==> config.mk <==
export PLATFORM = ihp-sg13g2
export DESIGN_NAME = fetch_sequencer_flat
export DESIGN_NICKNAME = d
export VERILOG_FILES = /design/src/rtl/fetch_sequencer_if.sv /design/src/rtl/fetch_sequencer.sv /design/src/flat_wrapper.sv
export SDC_FILE = /design/constraint.sdc
export NUM_CORES = 1
export LEC_CHECK = 0
export CAP_MARGIN = 25
export CORE_MARGIN = 20
export CORE_UTILIZATION = 57
export DETAILED_ROUTE_END_ITERATION = 16
export DONT_BUFFER_PORTS = 1
export HOLD_SLACK_MARGIN = 0.06
export PLACE_DENSITY = 0.78
export SYNTH_ARGS = -nofsm -noshare
export SYNTH_HDL_FRONTEND = slang
export SYNTH_SLANG_ARGS = --single-unit
==> constraint.sdc <==
create_clock -name clk -period 1.4 [get_ports clk]
set_input_delay 0.21 -clock clk [delete_from_list [all_inputs] [get_ports clk]]
set_output_delay 0.21 -clock clk [all_outputs]
set_load 0.1 [all_outputs]
==> src/rtl/fetch_sequencer_if.sv <==
// Fetch-side bus bundle: instruction-memory request/response and the IF/ID
// hand-off. The sequencer drives it through the master modport; memory and
// the IF/ID register sit on the slave side.
interface fetch_sequencer_if #(
  parameter int ADDR_WIDTH  = 32,
  parameter int INSTR_WIDTH = 32
);
  logic                   imem_req;
  logic [ADDR_WIDTH-1:0]  imem_addr;
  logic                   imem_ready;
  logic [INSTR_WIDTH-1:0] imem_rdata;
  logic                   if_valid;
  logic [INSTR_WIDTH-1:0] if_instr;
  logic [ADDR_WIDTH-1:0]  if_pc;

  modport master (
    output imem_req, imem_addr, if_valid, if_instr, if_pc,
    input  imem_ready, imem_rdata
  );

  modport slave (
    input  imem_req, imem_addr, if_valid, if_instr, if_pc,
    output imem_ready, imem_rdata
  );
endinterface

==> src/rtl/fetch_sequencer.sv <==
// Fetch sequencer: decides each cycle whether the PC advances, redirects or
// holds, drives the instruction-memory request and presents fetched
// instructions to IF/ID, parking one that arrives while decode is stalled.
//
// state | meaning
// ------+---------------------------------------------------------------
// BOOT  | one idle cycle after reset, all strobes low
// FETCH | request outstanding at pc_current, waiting for imem_ready
// HOLD  | fetched instruction parked while decode stalls, no request
module fetch_sequencer #(
  parameter int ADDR_WIDTH   = 32,
  parameter int INSTR_WIDTH  = 32,
  parameter int PC_INCREMENT = 4
) (
  input  logic                  clk,
  input  logic                  reset,
  input  logic [ADDR_WIDTH-1:0] pc_current,
  output logic                  pc_enable,
  output logic [ADDR_WIDTH-1:0] pc_next,
  fetch_sequencer_if.master     bus,
  input  logic                  stall,
  input  logic                  branch_taken,
  input  logic [ADDR_WIDTH-1:0] branch_target,
  output logic                  flush
);

  typedef enum logic [1:0] {
    BOOT  = 2'd0,
    FETCH = 2'd1,
    HOLD  = 2'd2
  } fsm_t;

  fsm_t                   fsm;
  logic                   pending_valid;
  logic [ADDR_WIDTH-1:0]  pending_target;
  logic [INSTR_WIDTH-1:0] hold_instr;
  logic [ADDR_WIDTH-1:0]  hold_pc;
  logic [ADDR_WIDTH-1:0]  pc_seq;

  // Sequential successor; wraps naturally at the top of the address space.
  assign pc_seq = pc_current + ADDR_WIDTH'(PC_INCREMENT);

  // State and side registers: redirect remembered until the outstanding
  // fetch completes, and the instruction parked during a decode stall.
  always_ff @(posedge clk) begin
    if (reset) begin
      fsm            <= BOOT;
      pending_valid  <= 1'b0;
      pending_target <= '0;
      hold_instr     <= '0;
      hold_pc        <= '0;
    end else begin
      case (fsm)
        BOOT: fsm <= FETCH;
        FETCH: begin
          if (branch_taken) begin
            // A redirect that cannot load yet waits for the in-flight
            // response; a newer one replaces an older one.
            pending_valid <= !bus.imem_ready;
            if (!bus.imem_ready) pending_target <= branch_target;
          end else if (bus.imem_ready) begin
            if (pending_valid) begin
              pending_valid <= 1'b0;
            end else if (stall) begin
              hold_instr <= bus.imem_rdata;
              hold_pc    <= pc_current;
              fsm        <= HOLD;
            end
          end
        end
        HOLD: begin
          if (branch_taken || !stall) fsm <= FETCH;
        end
        default: fsm <= BOOT;
      endcase
    end
  end

  // Outputs are decoded from the registered state and the current inputs so
  // a single-cycle memory yields one instruction per clock.
  always_comb begin
    pc_enable     = 1'b0;
    pc_next       = pc_seq;
    flush         = 1'b0;
    bus.imem_req  = 1'b0;
    bus.imem_addr = pc_current;
    bus.if_valid  = 1'b0;
    bus.if_instr  = '0;
    bus.if_pc     = '0;
    if (reset) begin
      pc_next       = '0;
      bus.imem_addr = '0;
    end else begin
      case (fsm)
        FETCH: begin
          bus.imem_req = 1'b1;
          if (branch_taken) begin
            flush = 1'b1;
            if (bus.imem_ready) begin
              pc_enable = 1'b1;
              pc_next   = branch_target;
            end
          end else if (bus.imem_ready) begin
            pc_enable = 1'b1;
            if (pending_valid) begin
              // Response belongs to the wrong path: drop it and redirect.
              pc_next = pending_target;
            end else if (!stall) begin
              bus.if_valid = 1'b1;
              bus.if_instr = bus.imem_rdata;
              bus.if_pc    = pc_current;
            end
          end
        end
        HOLD: begin
          if (branch_taken) begin
            flush     = 1'b1;
            pc_enable = 1'b1;
            pc_next   = branch_target;
          end else if (!stall) begin
            bus.if_valid = 1'b1;
            bus.if_instr = hold_instr;
            bus.if_pc    = hold_pc;
          end
        end
        default: ;
      endcase
    end
  end

endmodule

==> src/flat_wrapper.sv <==
// flat-port wrapper written by rule: the top's interface ports become plain ports
module fetch_sequencer_flat 
#(
  parameter int ADDR_WIDTH   = 32,
  parameter int INSTR_WIDTH  = 32,
  parameter int PC_INCREMENT = 4
)
  (clk, reset, pc_current, pc_enable, pc_next, stall, branch_taken, branch_target, flush, bus_imem_req, bus_imem_addr, bus_if_valid, bus_if_instr, bus_if_pc, bus_imem_ready, bus_imem_rdata);
  fetch_sequencer_if #(.ADDR_WIDTH(ADDR_WIDTH), .INSTR_WIDTH(INSTR_WIDTH)) bus_i ();
  input  logic clk;
  input  logic reset;
  input  logic [ADDR_WIDTH-1:0] pc_current;
  output logic pc_enable;
  output logic [ADDR_WIDTH-1:0] pc_next;
  input  logic stall;
  input  logic branch_taken;
  input  logic [ADDR_WIDTH-1:0] branch_target;
  output logic flush;
  output wire logic [$bits(bus_i.imem_req)-1:0] bus_imem_req;
  output wire logic [$bits(bus_i.imem_addr)-1:0] bus_imem_addr;
  output wire logic [$bits(bus_i.if_valid)-1:0] bus_if_valid;
  output wire logic [$bits(bus_i.if_instr)-1:0] bus_if_instr;
  output wire logic [$bits(bus_i.if_pc)-1:0] bus_if_pc;
  input wire logic [$bits(bus_i.imem_ready)-1:0] bus_imem_ready;
  input wire logic [$bits(bus_i.imem_rdata)-1:0] bus_imem_rdata;
  assign bus_imem_req = bus_i.imem_req;
  assign bus_imem_addr = bus_i.imem_addr;
  assign bus_if_valid = bus_i.if_valid;
  assign bus_if_instr = bus_i.if_instr;
  assign bus_if_pc = bus_i.if_pc;
  assign bus_i.imem_ready = bus_imem_ready;
  assign bus_i.imem_rdata = bus_imem_rdata;
  fetch_sequencer #(.ADDR_WIDTH(ADDR_WIDTH), .INSTR_WIDTH(INSTR_WIDTH), .PC_INCREMENT(PC_INCREMENT)) u_core (.clk(clk), .reset(reset), .pc_current(pc_current), .pc_enable(pc_enable), .pc_next(pc_next), .bus(bus_i), .stall(stall), .branch_taken(branch_taken), .branch_target(branch_target), .flush(flush));
endmodule
==> impl_metrics.yaml, run 1 <==
place:
  place_congestion: 0.6276
  detailed_place_hpwl_um: 25790
  io_buffers: 0
floorplanning:
  die_w_um: 182.2
  io_pins: 233
  die_h_um: 182.2
  num_rows: 36
  initial_core_util_pct: 59.81
synth:
  yosys_warnings: 1
  synth_top_area_share_pct: 42.09
  synth_cells: 871
  synthXorXnorAreaFrac_pct: 3.528
  synth_area_um2: 11530
  ys_ff_latch: 99
  synth_cell_types: 31
  synth-seq-area-share_pct: 42.09
  muxShareOfSynthArea_pct: 0
  synth-simple-area-share_pct: 24.85
  synth.area.top_cells: "dfrbpq_1, nand2_1, a22oi_1, a21oi_1, buf_1"
  avgSynthCellArea_um2: 13.23
  synth_comb_area_leader: "simple AND/OR/NAND/NOR gates"
  yosysTopAreaCell: "dfrbpq_1"
  synth_compound_area_share_pct: 19.48
global_route:
  grt_max_degree: 73
timing:
  worstEpCategory: "primary output"
  postGrtWorstEndpoint: "pc_next[24]"
clocking:
  cts_made_buffers: 17
  cts.sinks: 99
  htreeDepth: 4
  cts.path.max_buffers: 2
  root_buffer: "buf_8"
status:
  status: "did not finish"
  error: "[ERROR DPL-0038] Utilization greater than 100%, impossible to legalize"
  last-stage-reached: "global routing (5_1_grt)"
==> through the flow <==
step	cell area (um^2)	util (%)	setup slack, ps	setup TNS [ps]	instances
2_1_floorplan	12840	-	-635.3	-11930	969
3_5_place_dp	15010	77.92	-199.3	-7558	1065
3_3_place_gp	15010	77.92	-83.38	-1537	1065
4_1_cts	18590	96.49	-243.7	-21660	1229
==> repair_timing <==
item                                   in CTS
pin swaps                                 101
setup endpoints to repair                  98
cloned                                      0
setup buffers                              31
endpoints found under the hold margin      98
gates resized for setup                   118
hold buffers                              105
==> cell families after synthesis <==
group | Yosys count
and+or+nand+nor | 351
AOI/OAI and AO/OA | 228
DFF | 99
other | 1
buffers and inverters | 164
xor gates and xnor gates | 28
==> synth_stat cells (all sizes together) <==
| cell | instances |
|---|---|
| xor2 | 18 |
| nand4 | 10 |
| nand2 | 217 |
| nor2b | 34 |
| and3 | 4 |
| or3 | 2 |
| nor4 | 10 |
| tiehi | 1 |
| and4 | 2 |
| inv | 73 |
| nor3 | 7 |
| nand2b | 4 |
| xnor2 | 10 |
| buf | 91 |
| or4 | 2 |
| nor2 | 14 |
| a21o | 1 |
| nand3 | 12 |
| or2 | 24 |
| and2 | 8 |
| o21ai | 24 |
| a22oi | 94 |
| nand3b | 1 |
| a21oi | 108 |
| dfrbpq | 99 |
| a221oi | 1 |
==> inputs of run 2 (changes only) <==
Settings changed: CORE_UTILIZATION 57 to 40, HOLD_SLACK_MARGIN 0.06 to unset, PLACE_DENSITY 0.78 to unset, PLACE_DENSITY_LB_ADDON set to 0.15.
Clock period 1.4 ns to 1.82 ns, I/O delays scaled along.
==> run 2 against run 1 <==
Compared with the run above: the flow now finishes, with violations (max-fanout violations); synthesized area did not move; synthesized cell count did not move.
==> impl_metrics.yaml, run 2 <==
clocking:
  clk_pin_slew_worst_paths_ps: 30
  cts.sinks: 99
  root_buffer: "buf_8"
  cts.path.max_buffers: 2
  cts_tree: "done"
  clk_latency_ps: 300
  htreeDepth: 4
  cts_made_buffers: 17
  holdBufCountCts: 0
floorplanning:
  die_w_um: 209.7
  dieArea_um2: 43990
  initial_core_util_pct: 40.90
  die_h_um: 209.7
  num_rows: 44
  coreArea_um2: 28180
  io_pins: 233
  nWellTaps: 0
synth:
  synth_top_area_share_pct: 42.09
  avgSynthCellArea_um2: 13.23
  synth-seq-area-share_pct: 42.09
  synth.area.top_cells: "dfrbpq_1, nand2_1, a22oi_1, a21oi_1, buf_1"
  synth_ff_type: "dfrbpq_1"
  ys_ff_latch: 99
  synth_area_um2: 11530
  synth_commonest_cells: "nand2_1, a21oi_1, dfrbpq_1"
  yosys_warnings: 1
  synth_cell_types: 31
  yosysTopAreaCell: "dfrbpq_1"
  synth_cells: 871
  yosys.cell_count.top_type: "nand2_1"
final_layout:
  final_cell_mix: "nand2_1, a21oi_1, tiehi"
  postLayoutCellArea_um2: 15920
  largestRegisters: "u_core.hold_instr x32, u_core.hold_pc x32, u_core.pending_target x32"
  area_delta_synth_final_pct: 38.11
  drive_above_1_share_pct: 16.14
  final_nets: 1236
  final_common_cell: "nand2_1"
  utilization_pct: 56.48
  antennaDiodeCount: 0
min_path:
  worstHoldEndpoint: "u_core.hold_pc[2]$_SDFFE_PP0P_"
  hold_depth: 1
  hold_start: "reset"
  hold_path.class: "in -> reg"
worst_setup_path:
  timing.rr.start: "u_core.fsm[0]$_SDFFE_PP0P_"
  worstRegToRegCells: 9
  r2r_setup_slack_ps: 400
  startpoint_type: "register"
  r2r-end: "u_core.hold_instr[29]$_SDFFE_PP0P_"
  criticalPathCategory: "reg -> out"
  end_kind: "primary output"
  crit_fanout: 8
  crit_arrival_ps: 1470
  required_ps: 1550
route:
  drc: 0
  vias: 6407
  drtAntennaViolNets: 0
  dr.first_iter.drc_count: 332
  wl_per_cell_um: 27.89
  routed_wl_um: 31970
  drtPass1Iterations: 5
  viasPerCell: 5.591
global_route:
  grt-ovfl-total: 0
  busiest_layer: "Metal2"
  antenna_found_initial: 0
  grt_pass1_wl_um: 48250
  grt_use_metal3_pct: 16.28
  grt_pass1_vias: 6626
  grt_max_degree: 165
  grt_use_total_pct: 9.637
  use_metal4_pct: 0.2210
  use_metal2_pct: 22.73
timing:
  final_hold_viol_count: 0
  setup_viol: 0
  slew_headroom_pct: 81.30
  rsz0062_at_grt: "true"
  final.min_clock_period_ps: 1746
  worst_pin_slew_ps: 468.8
  setup_ws_ps: 74.16
  drv_slew: 0
  fin_worst_skew_ps: 5.747
  fmax_mhz: 572.8
  drv_fanout: 1
  final.period_utilization_pct: 95.93
place:
  place_congestion: 0.6471
  placed_area_um2: 14710
  detailed_place_hpwl_um: 25450
  io_buffers: 0
  pre_cts_ws_ps: 28.78
power:
  power_density_nw_per_um2: 367.9
  p_leak_uw: 0.8770
  vdd_drop_max_v: 0.008868
status:
  violations: "max-fanout violations"
  status: "finished with violations"
job:
  maxCapViolations: 0
==> run 2: cell counts after synthesis <==
No cell type changed its count.
==> run 2: worst max-delay path: stages, from the launching register on <==
cell and delay [ps]:
dfrbpq_2 210, nand2_2 60, nor4_2 140, and3_2 200, buf_2 130, buf_2 140, a22oi_1 100, inv_1 70
buf_8 110
==> run 2: power breakdown <==
group | internal (uW) | switching, uW
clock | 1340 | 701
sequential | 3010 | 18.3
combinational | 233 | 552
total | 4580 | 1270
==> run 2: layer usage <==
layer   vias up  wire, um
Metal1     3402         -
Metal2     2918     16200
Metal3       87     15080
Metal4        0       679
Metal5        -         0
==> run 2: repair_timing <==
item	in CTS	in global routing
setup buffers	7	12
pin swaps	4	4
endpoints found under the setup margin	93	84
resized for setup	20	32
gates cloned	0	0
==> run 2: logic make-up after synthesis <==
group                     share of synthesized area, %
DFF                                              42.09
xor gates and xnor gates                         3.528
and+or+nand+nor                                  24.85
other                                          0.06299
buffers and inverters                            9.984
AOI/OAI and AO/OA                                19.48
==> run 2: worst max path at each step <==
stage	from	endpoint	cells past startpoint
6_report	u_core.fsm[0]$_SDFFE_PP0P_	bus_if_pc[5]	8
3_5_place_dp	bus_imem_ready	bus_if_pc[22]	10
5_1_grt	u_core.fsm[0]$_SDFFE_PP0P_	pc_next[7]	7
2_1_floorplan	pc_current[2]	pc_next[14]	6
4_1_cts	u_core.fsm[0]$_SDFFE_PP0P_	bus_if_pc[2]	8
3_3_place_gp	pc_current[5]	pc_next[22]	9
==> run 2: through the flow <==
step | hold WS, ps | setup TNS [ps] | power, uW | instances
finish | 33.48 | 0 | 5856 | 1146
floorplan | 277.6 | -4907 | 3676 | 969
detailed placement | 288.5 | 0 | 3816 | 1097
CTS | 37.18 | 0 | 5879 | 1134
global placement | 284.5 | 0 | 3814 | 1095
global route | 42.29 | -7.973 | 6026 | 1146
==> run 2: layout make-up <==
cell class                      count  area [um^2]
Clock inverter                     13        70.76
Clock buffer                       17        749.3
Timing Repair Buffer              238         3466
Multi-Input combinational cell    607         5654
Fill cell                        1609        12260
Tie cell                           99        718.5
Sequential cell                    99         4855
Inverter                           73        404.6
Note: power is estimated with default switching activity, not from simulation.
==> inputs of run 3 (changes only) <==
Settings changed: CTS_BUF_LIST set to sg13g2_buf_2.
==> run 3 against run 2 <==
Compared with the run above: the run ends with negative hold slack, max-fanout violations, negative setup slack unresolved; first-iteration DRC count rose by 41%; routed wire length increased by 16%; non-clock buffer count is 161 higher; worst setup slack got worse by 120 ps; sequential share of layout area shrank 4.3 points; critical path type unchanged; highest routed layer unchanged.
==> impl_metrics.yaml, run 3 (synthesis gave the netlist of run 2 again) <==
status:
  status: "finished with violations"
  violations: "negative hold slack, max-fanout violations, negative setup slack"
clocking:
  cts_tree: "done"
  clk_pin_slew_worst_paths_ps: 90
  cts.sinks: 99
  htreeDepth: 4
  clk_latency_ps: 370
  cts_made_buffers: 17
  root_buffer: "buf_2"
  cts.path.max_buffers: 2
floorplanning:
  die_w_um: 209.7
  num_rows: 44
  nWellTaps: 0
  dieArea_um2: 43990
  coreArea_um2: 28180
  io_pins: 233
  initial_core_util_pct: 40.90
  die_h_um: 209.7
final_layout:
  drive_above_1_share_pct: 16.76
  final_nets: 1397
  final_cell_mix: "nand2_1, dlygate4sd3_1, buf_8"
  final_common_cell: "nand2_1"
  stdcell_count: 1307
  nFillCells: 1385
  largestRegisters: "u_core.hold_instr x32, u_core.hold_pc x32, u_core.pending_target x32"
  area_delta_synth_final_pct: 60.67
  antennaDiodeCount: 0
worst_setup_path:
  crit_fanout: 8
  startpoint_type: "register"
  required_ps: 1550
  crit_arrival_ps: 1590
  criticalPathCategory: "reg -> out"
  end_kind: "primary output"
  worstRegToRegCells: 11
route:
  vias: 7345
  drc: 0
  wl_per_cell_um: 28.35
  dr.first_iter.drc_count: 468
  drtAntennaViolNets: 0
  routed_wl_um: 37050
  drtPass1Iterations: 5
  viasPerCell: 5.620
global_route:
  grt_max_degree: 148
  grt_pass1_wl_um: 54870
  grt_use_total_pct: 10.99
  antenna_found_initial: 0
  grt_pass1_vias: 7416
  grt-ovfl-total: 0
power:
  power_density_nw_per_um2: 255.1
  finalPower_uw: 4725
  p_leak_uw: 0.7868
  vdd_drop_max_v: 0.006245
place:
  detailed_place_hpwl_um: 25450
  place_congestion: 0.6471
  io_buffers: 0
  placed_cells: 1097
min_path:
  hold_path.class: "in -> reg"
  hold_depth: 1
timing:
  drv_fanout: 1
  final.period_utilization_pct: 102.3
  holdWs_ps: -0.7582
  slew_headroom_pct: 81.32
  final.min_clock_period_ps: 1861
  rsz0062_at_grt: "true"
  worst_pin_slew_ps: 468.5
  fin_worst_skew_ps: 12.38
  final_hold_viol_count: 1
  fmax_mhz: 537.2
  drv_slew: 0
  setup_viol: 32
  setup_ws_ps: -41.44
job:
  maxCapViolations: 0
==> run 3: cell types whose count changed in the layout (fill, tap and decap cells not counted), moves of 4 or more <==
cell           delta
buf_8            +27
buf_16            -7
dlygate4sd3_1   +138
buf_2            +13
buf_4             -7
buf_1             -4
==> run 3: critical path, cell delays in order (launching register included) <==
cell      delay, ps
dfrbpq_2        230
nand2_2          70
nor4_2          160
and3_2          210
buf_2           140
buf_4           140
a22oi_1          90
inv_1            70
buf_8           110
==> run 3: cell type report <==
cell class | instances | area [um^2] | share of cell area (%)
tie | 99 | 718.5 | 3.880
timing repair buffer | 399 | 6635 | 35.83
inverter | 73 | 406.4 | 2.195
clock buffer | 17 | 154.2 | 0.8328
sequential | 99 | 4855 | 26.22
multi-input combinational | 607 | 5677 | 30.66
clock inverter | 13 | 70.76 | 0.3821
==> run 3: per-layer routing <==
layer | GRT usage (%) | wire, um | up-vias
Metal1 | - | - | 3730
Metal2 | 26.46 | 18620 | 3388
Metal3 | 18.17 | 17060 | 227
Metal4 | 0.2110 | 1382 | 0
Metal5 | 0 | 0 | -
==> run 3: stage by stage <==
step / utilization, % / TNS, ps / setup WS (ps) / instance area (um^2)
2_1_floorplan: - / -4907 / -341.3 / 12440
3_3_place_gp: 52.16 / 0 / 97.44 / 14700
3_5_place_dp: 52.21 / 0 / 28.78 / 14710
4_1_cts: 63.30 / -1485 / -49.94 / 17840
5_1_grt: 65.71 / -12400 / -183.2 / 18520
6_report: 65.71 / -607.2 / -41.44 / 18520
==> run 3: what timing repair did <==
action,in CTS,in global routing
resized for setup,82,62
pin swaps,23,33
hold buffers,135,5
endpoints found under the hold margin,98,5
setup buffers,23,18
endpoints found under the setup margin,97,121
==> run 3: final timing paths <==
kind | start | slack [ps] | end
worst min register to register | u_core.hold_pc[8]$_SDFFE_PP0P_ | 310 | u_core.hold_pc[8]$_SDFFE_PP0P_
worst max-delay path | u_core.fsm[0]$_SDFFE_PP0P_ | -40 | bus_if_pc[5]
worst max register to register | u_core.fsm[0]$_SDFFE_PP0P_ | 90 | u_core.hold_instr[13]$_SDFFE_PP0P_
worst min-delay path | reset | -0.8 | u_core.hold_instr[14]$_SDFFE_PP0P_
==> run 3: power breakdown <==
group          switching, uW  internal, uW
sequential              18.8          2970
combinational            605           411
clock                    518           205
==> inputs of run 4 (changes only) <==
Settings changed: TNS_END_PERCENT set to 30.
==> run 4 against run 3 <==
Compared with the run above: the flow finishes with violations (max-fanout violations, negative setup slack); maximum frequency is 1.9% higher; first-iteration DRC count is 1.5% higher; core utilization is 1.2 points lower; critical endpoint is now pc_next[28].
==> impl_metrics.yaml, run 4 (synthesis gave the netlist of run 2 again) <==
floorplanning:
  dieArea_um2: 43990
  initial_core_util_pct: 40.90
  die_h_um: 209.7
  num_rows: 44
  coreArea_um2: 28180
  die_w_um: 209.7
  nWellTaps: 0
  io_pins: 233
timing:
  slew_headroom_pct: 81.19
  setup_viol: 3
  final.min_clock_period_ps: 1826
  drv_slew: 0
  fmax_mhz: 547.5
  fin_worst_skew_ps: 16.58
  holdWs_ps: 26.26
  setup_ws_ps: -6.383
  final_hold_viol_count: 0
  final.period_utilization_pct: 100.4
  worst_pin_slew_ps: 471.7
  rsz0062_at_grt: "true"
  drv_fanout: 2
route:
  vias: 7334
  viasPerCell: 5.659
  metal3_wirelength_um: 16410
  drtAntennaViolNets: 0
  routed_wl_um: 36540
  wl_per_cell_um: 28.19
  drc: 0
  drtPass1Iterations: 5
  routed-wl-metal4_um: 1673
  dr.first_iter.drc_count: 475
  metal2Wirelength_um: 18430
final_layout:
  final_cell_mix: "nand2_1, dlygate4sd3_1, buf_8"
  antennaDiodeCount: 0
  area_delta_synth_final_pct: 57.64
  final_nets: 1386
  drive_above_1_share_pct: 15.12
  nFillCells: 1458
  final_common_cell: "nand2_1"
  largestRegisters: "u_core.hold_instr x32, u_core.hold_pc x32, u_core.pending_target x32"
  postLayoutCellArea_um2: 18170
  utilization_pct: 64.47
power:
  p_leak_uw: 0.7875
  power_density_nw_per_um2: 259.2
  vdd_drop_max_v: 0.004488
clocking:
  clk_latency_ps: 380
  htreeDepth: 4
  cts.sinks: 99
  clk_pin_slew_worst_paths_ps: 100
  cts_made_buffers: 17
  root_buffer: "buf_2"
  cts.path.max_buffers: 2
  cts_tree: "done"
global_route:
  grt_max_degree: 165
  grt_use_total_pct: 10.73
  grt-ovfl-total: 0
  grt_pass1_vias: 7146
  antenna_found_initial: 0
  grt_pass1_wl_um: 53650
worst_setup_path:
  required_ps: 1550
  crit_fanout: 7
  criticalPathCategory: "reg -> out"
  crit_arrival_ps: 1550
  startpoint_type: "register"
  end_kind: "primary output"
place:
  placed_area_um2: 14710
  io_buffers: 0
  detailed_place_hpwl_um: 25190
  place_congestion: 0.6580
min_path:
  hold_path.class: "in -> reg"
status:
  violations: "max-fanout violations, negative setup slack"
  status: "finished with violations"
job:
  maxCapViolations: 0
==> run 4: final cells by class <==
type	count	area (um^2)	area share, %
Timing Repair Buffer	388	6345	34.92
Inverter	73	402.8	2.217
Clock inverter	13	70.76	0.3895
Clock buffer	17	154.2	0.8489
Tie cell	99	718.5	3.955
Sequential cell	99	4855	26.73
Multi-Input combinational cell	607	5621	30.94
==> run 4: final timing paths <==
check,start,to,slack [ps],cells past startpoint
worst min register to register,u_core.hold_pc[26]$_SDFFE_PP0P_,u_core.hold_pc[26]$_SDFFE_PP0P_,310,2
worst max-delay path,u_core.fsm[0]$_SDFFE_PP0P_,pc_next[28],-6,9
worst min-delay path,reset,u_core.hold_pc[12]$_SDFFE_PP0P_,30,1
worst max register to register,u_core.fsm[0]$_SDFFE_PP0P_,u_core.hold_pc[0]$_SDFFE_PP0P_,100,10
==> run 4: metal layers <==
metal	GRT usage [%]	part of all wire, %	up-vias
Metal4	0.2512	4.6	2
Metal3	17.02	45	266
Metal5	0	0.049	-
Metal1	-	-	3696
Metal2	26.72	50	3370
==> run 4: repair_timing <==
| item | in CTS | in global routing |
|---|---|---|
| endpoints found under the hold margin | 97 | 25 |
| hold buffers | 131 | 15 |
| setup endpoints to repair | 97 | 114 |
| setup buffers | 17 | 8 |
| gates resized for setup | 55 | 45 |
| pin swaps | 14 | 61 |
==> run 4: metrics by stage <==
stage               total power (uW)  setup slack, ps  instances  TNS (ps)
detailed placement              3824            1.783       1096         0
global placement                3821            58.91       1096         0
finish                          4709           -6.383       1296    -8.433
global route                    4856           -161.4       1296     -9738
CTS                             4683           -19.28       1274    -137.1
floorplan                       3664           -346.8        969     -5352
==> run 4: critical path, cell delays in order (launching register included) <==
cell      delay (ps)
dfrbpq_2         230
nand2_2           60
buf_2             80
nor4_2           150
buf_8            150
buf_2             90
a22oi_1           60
or2_1            110
o21ai_1           70
buf_8            160
==> run 4: where the power goes <==
group / internal [uW] / switching [uW] / total [uW]
logic: 401 / 596 / 997
registers: 2970 / 18.9 / 2990
clock network: 205 / 521 / 727
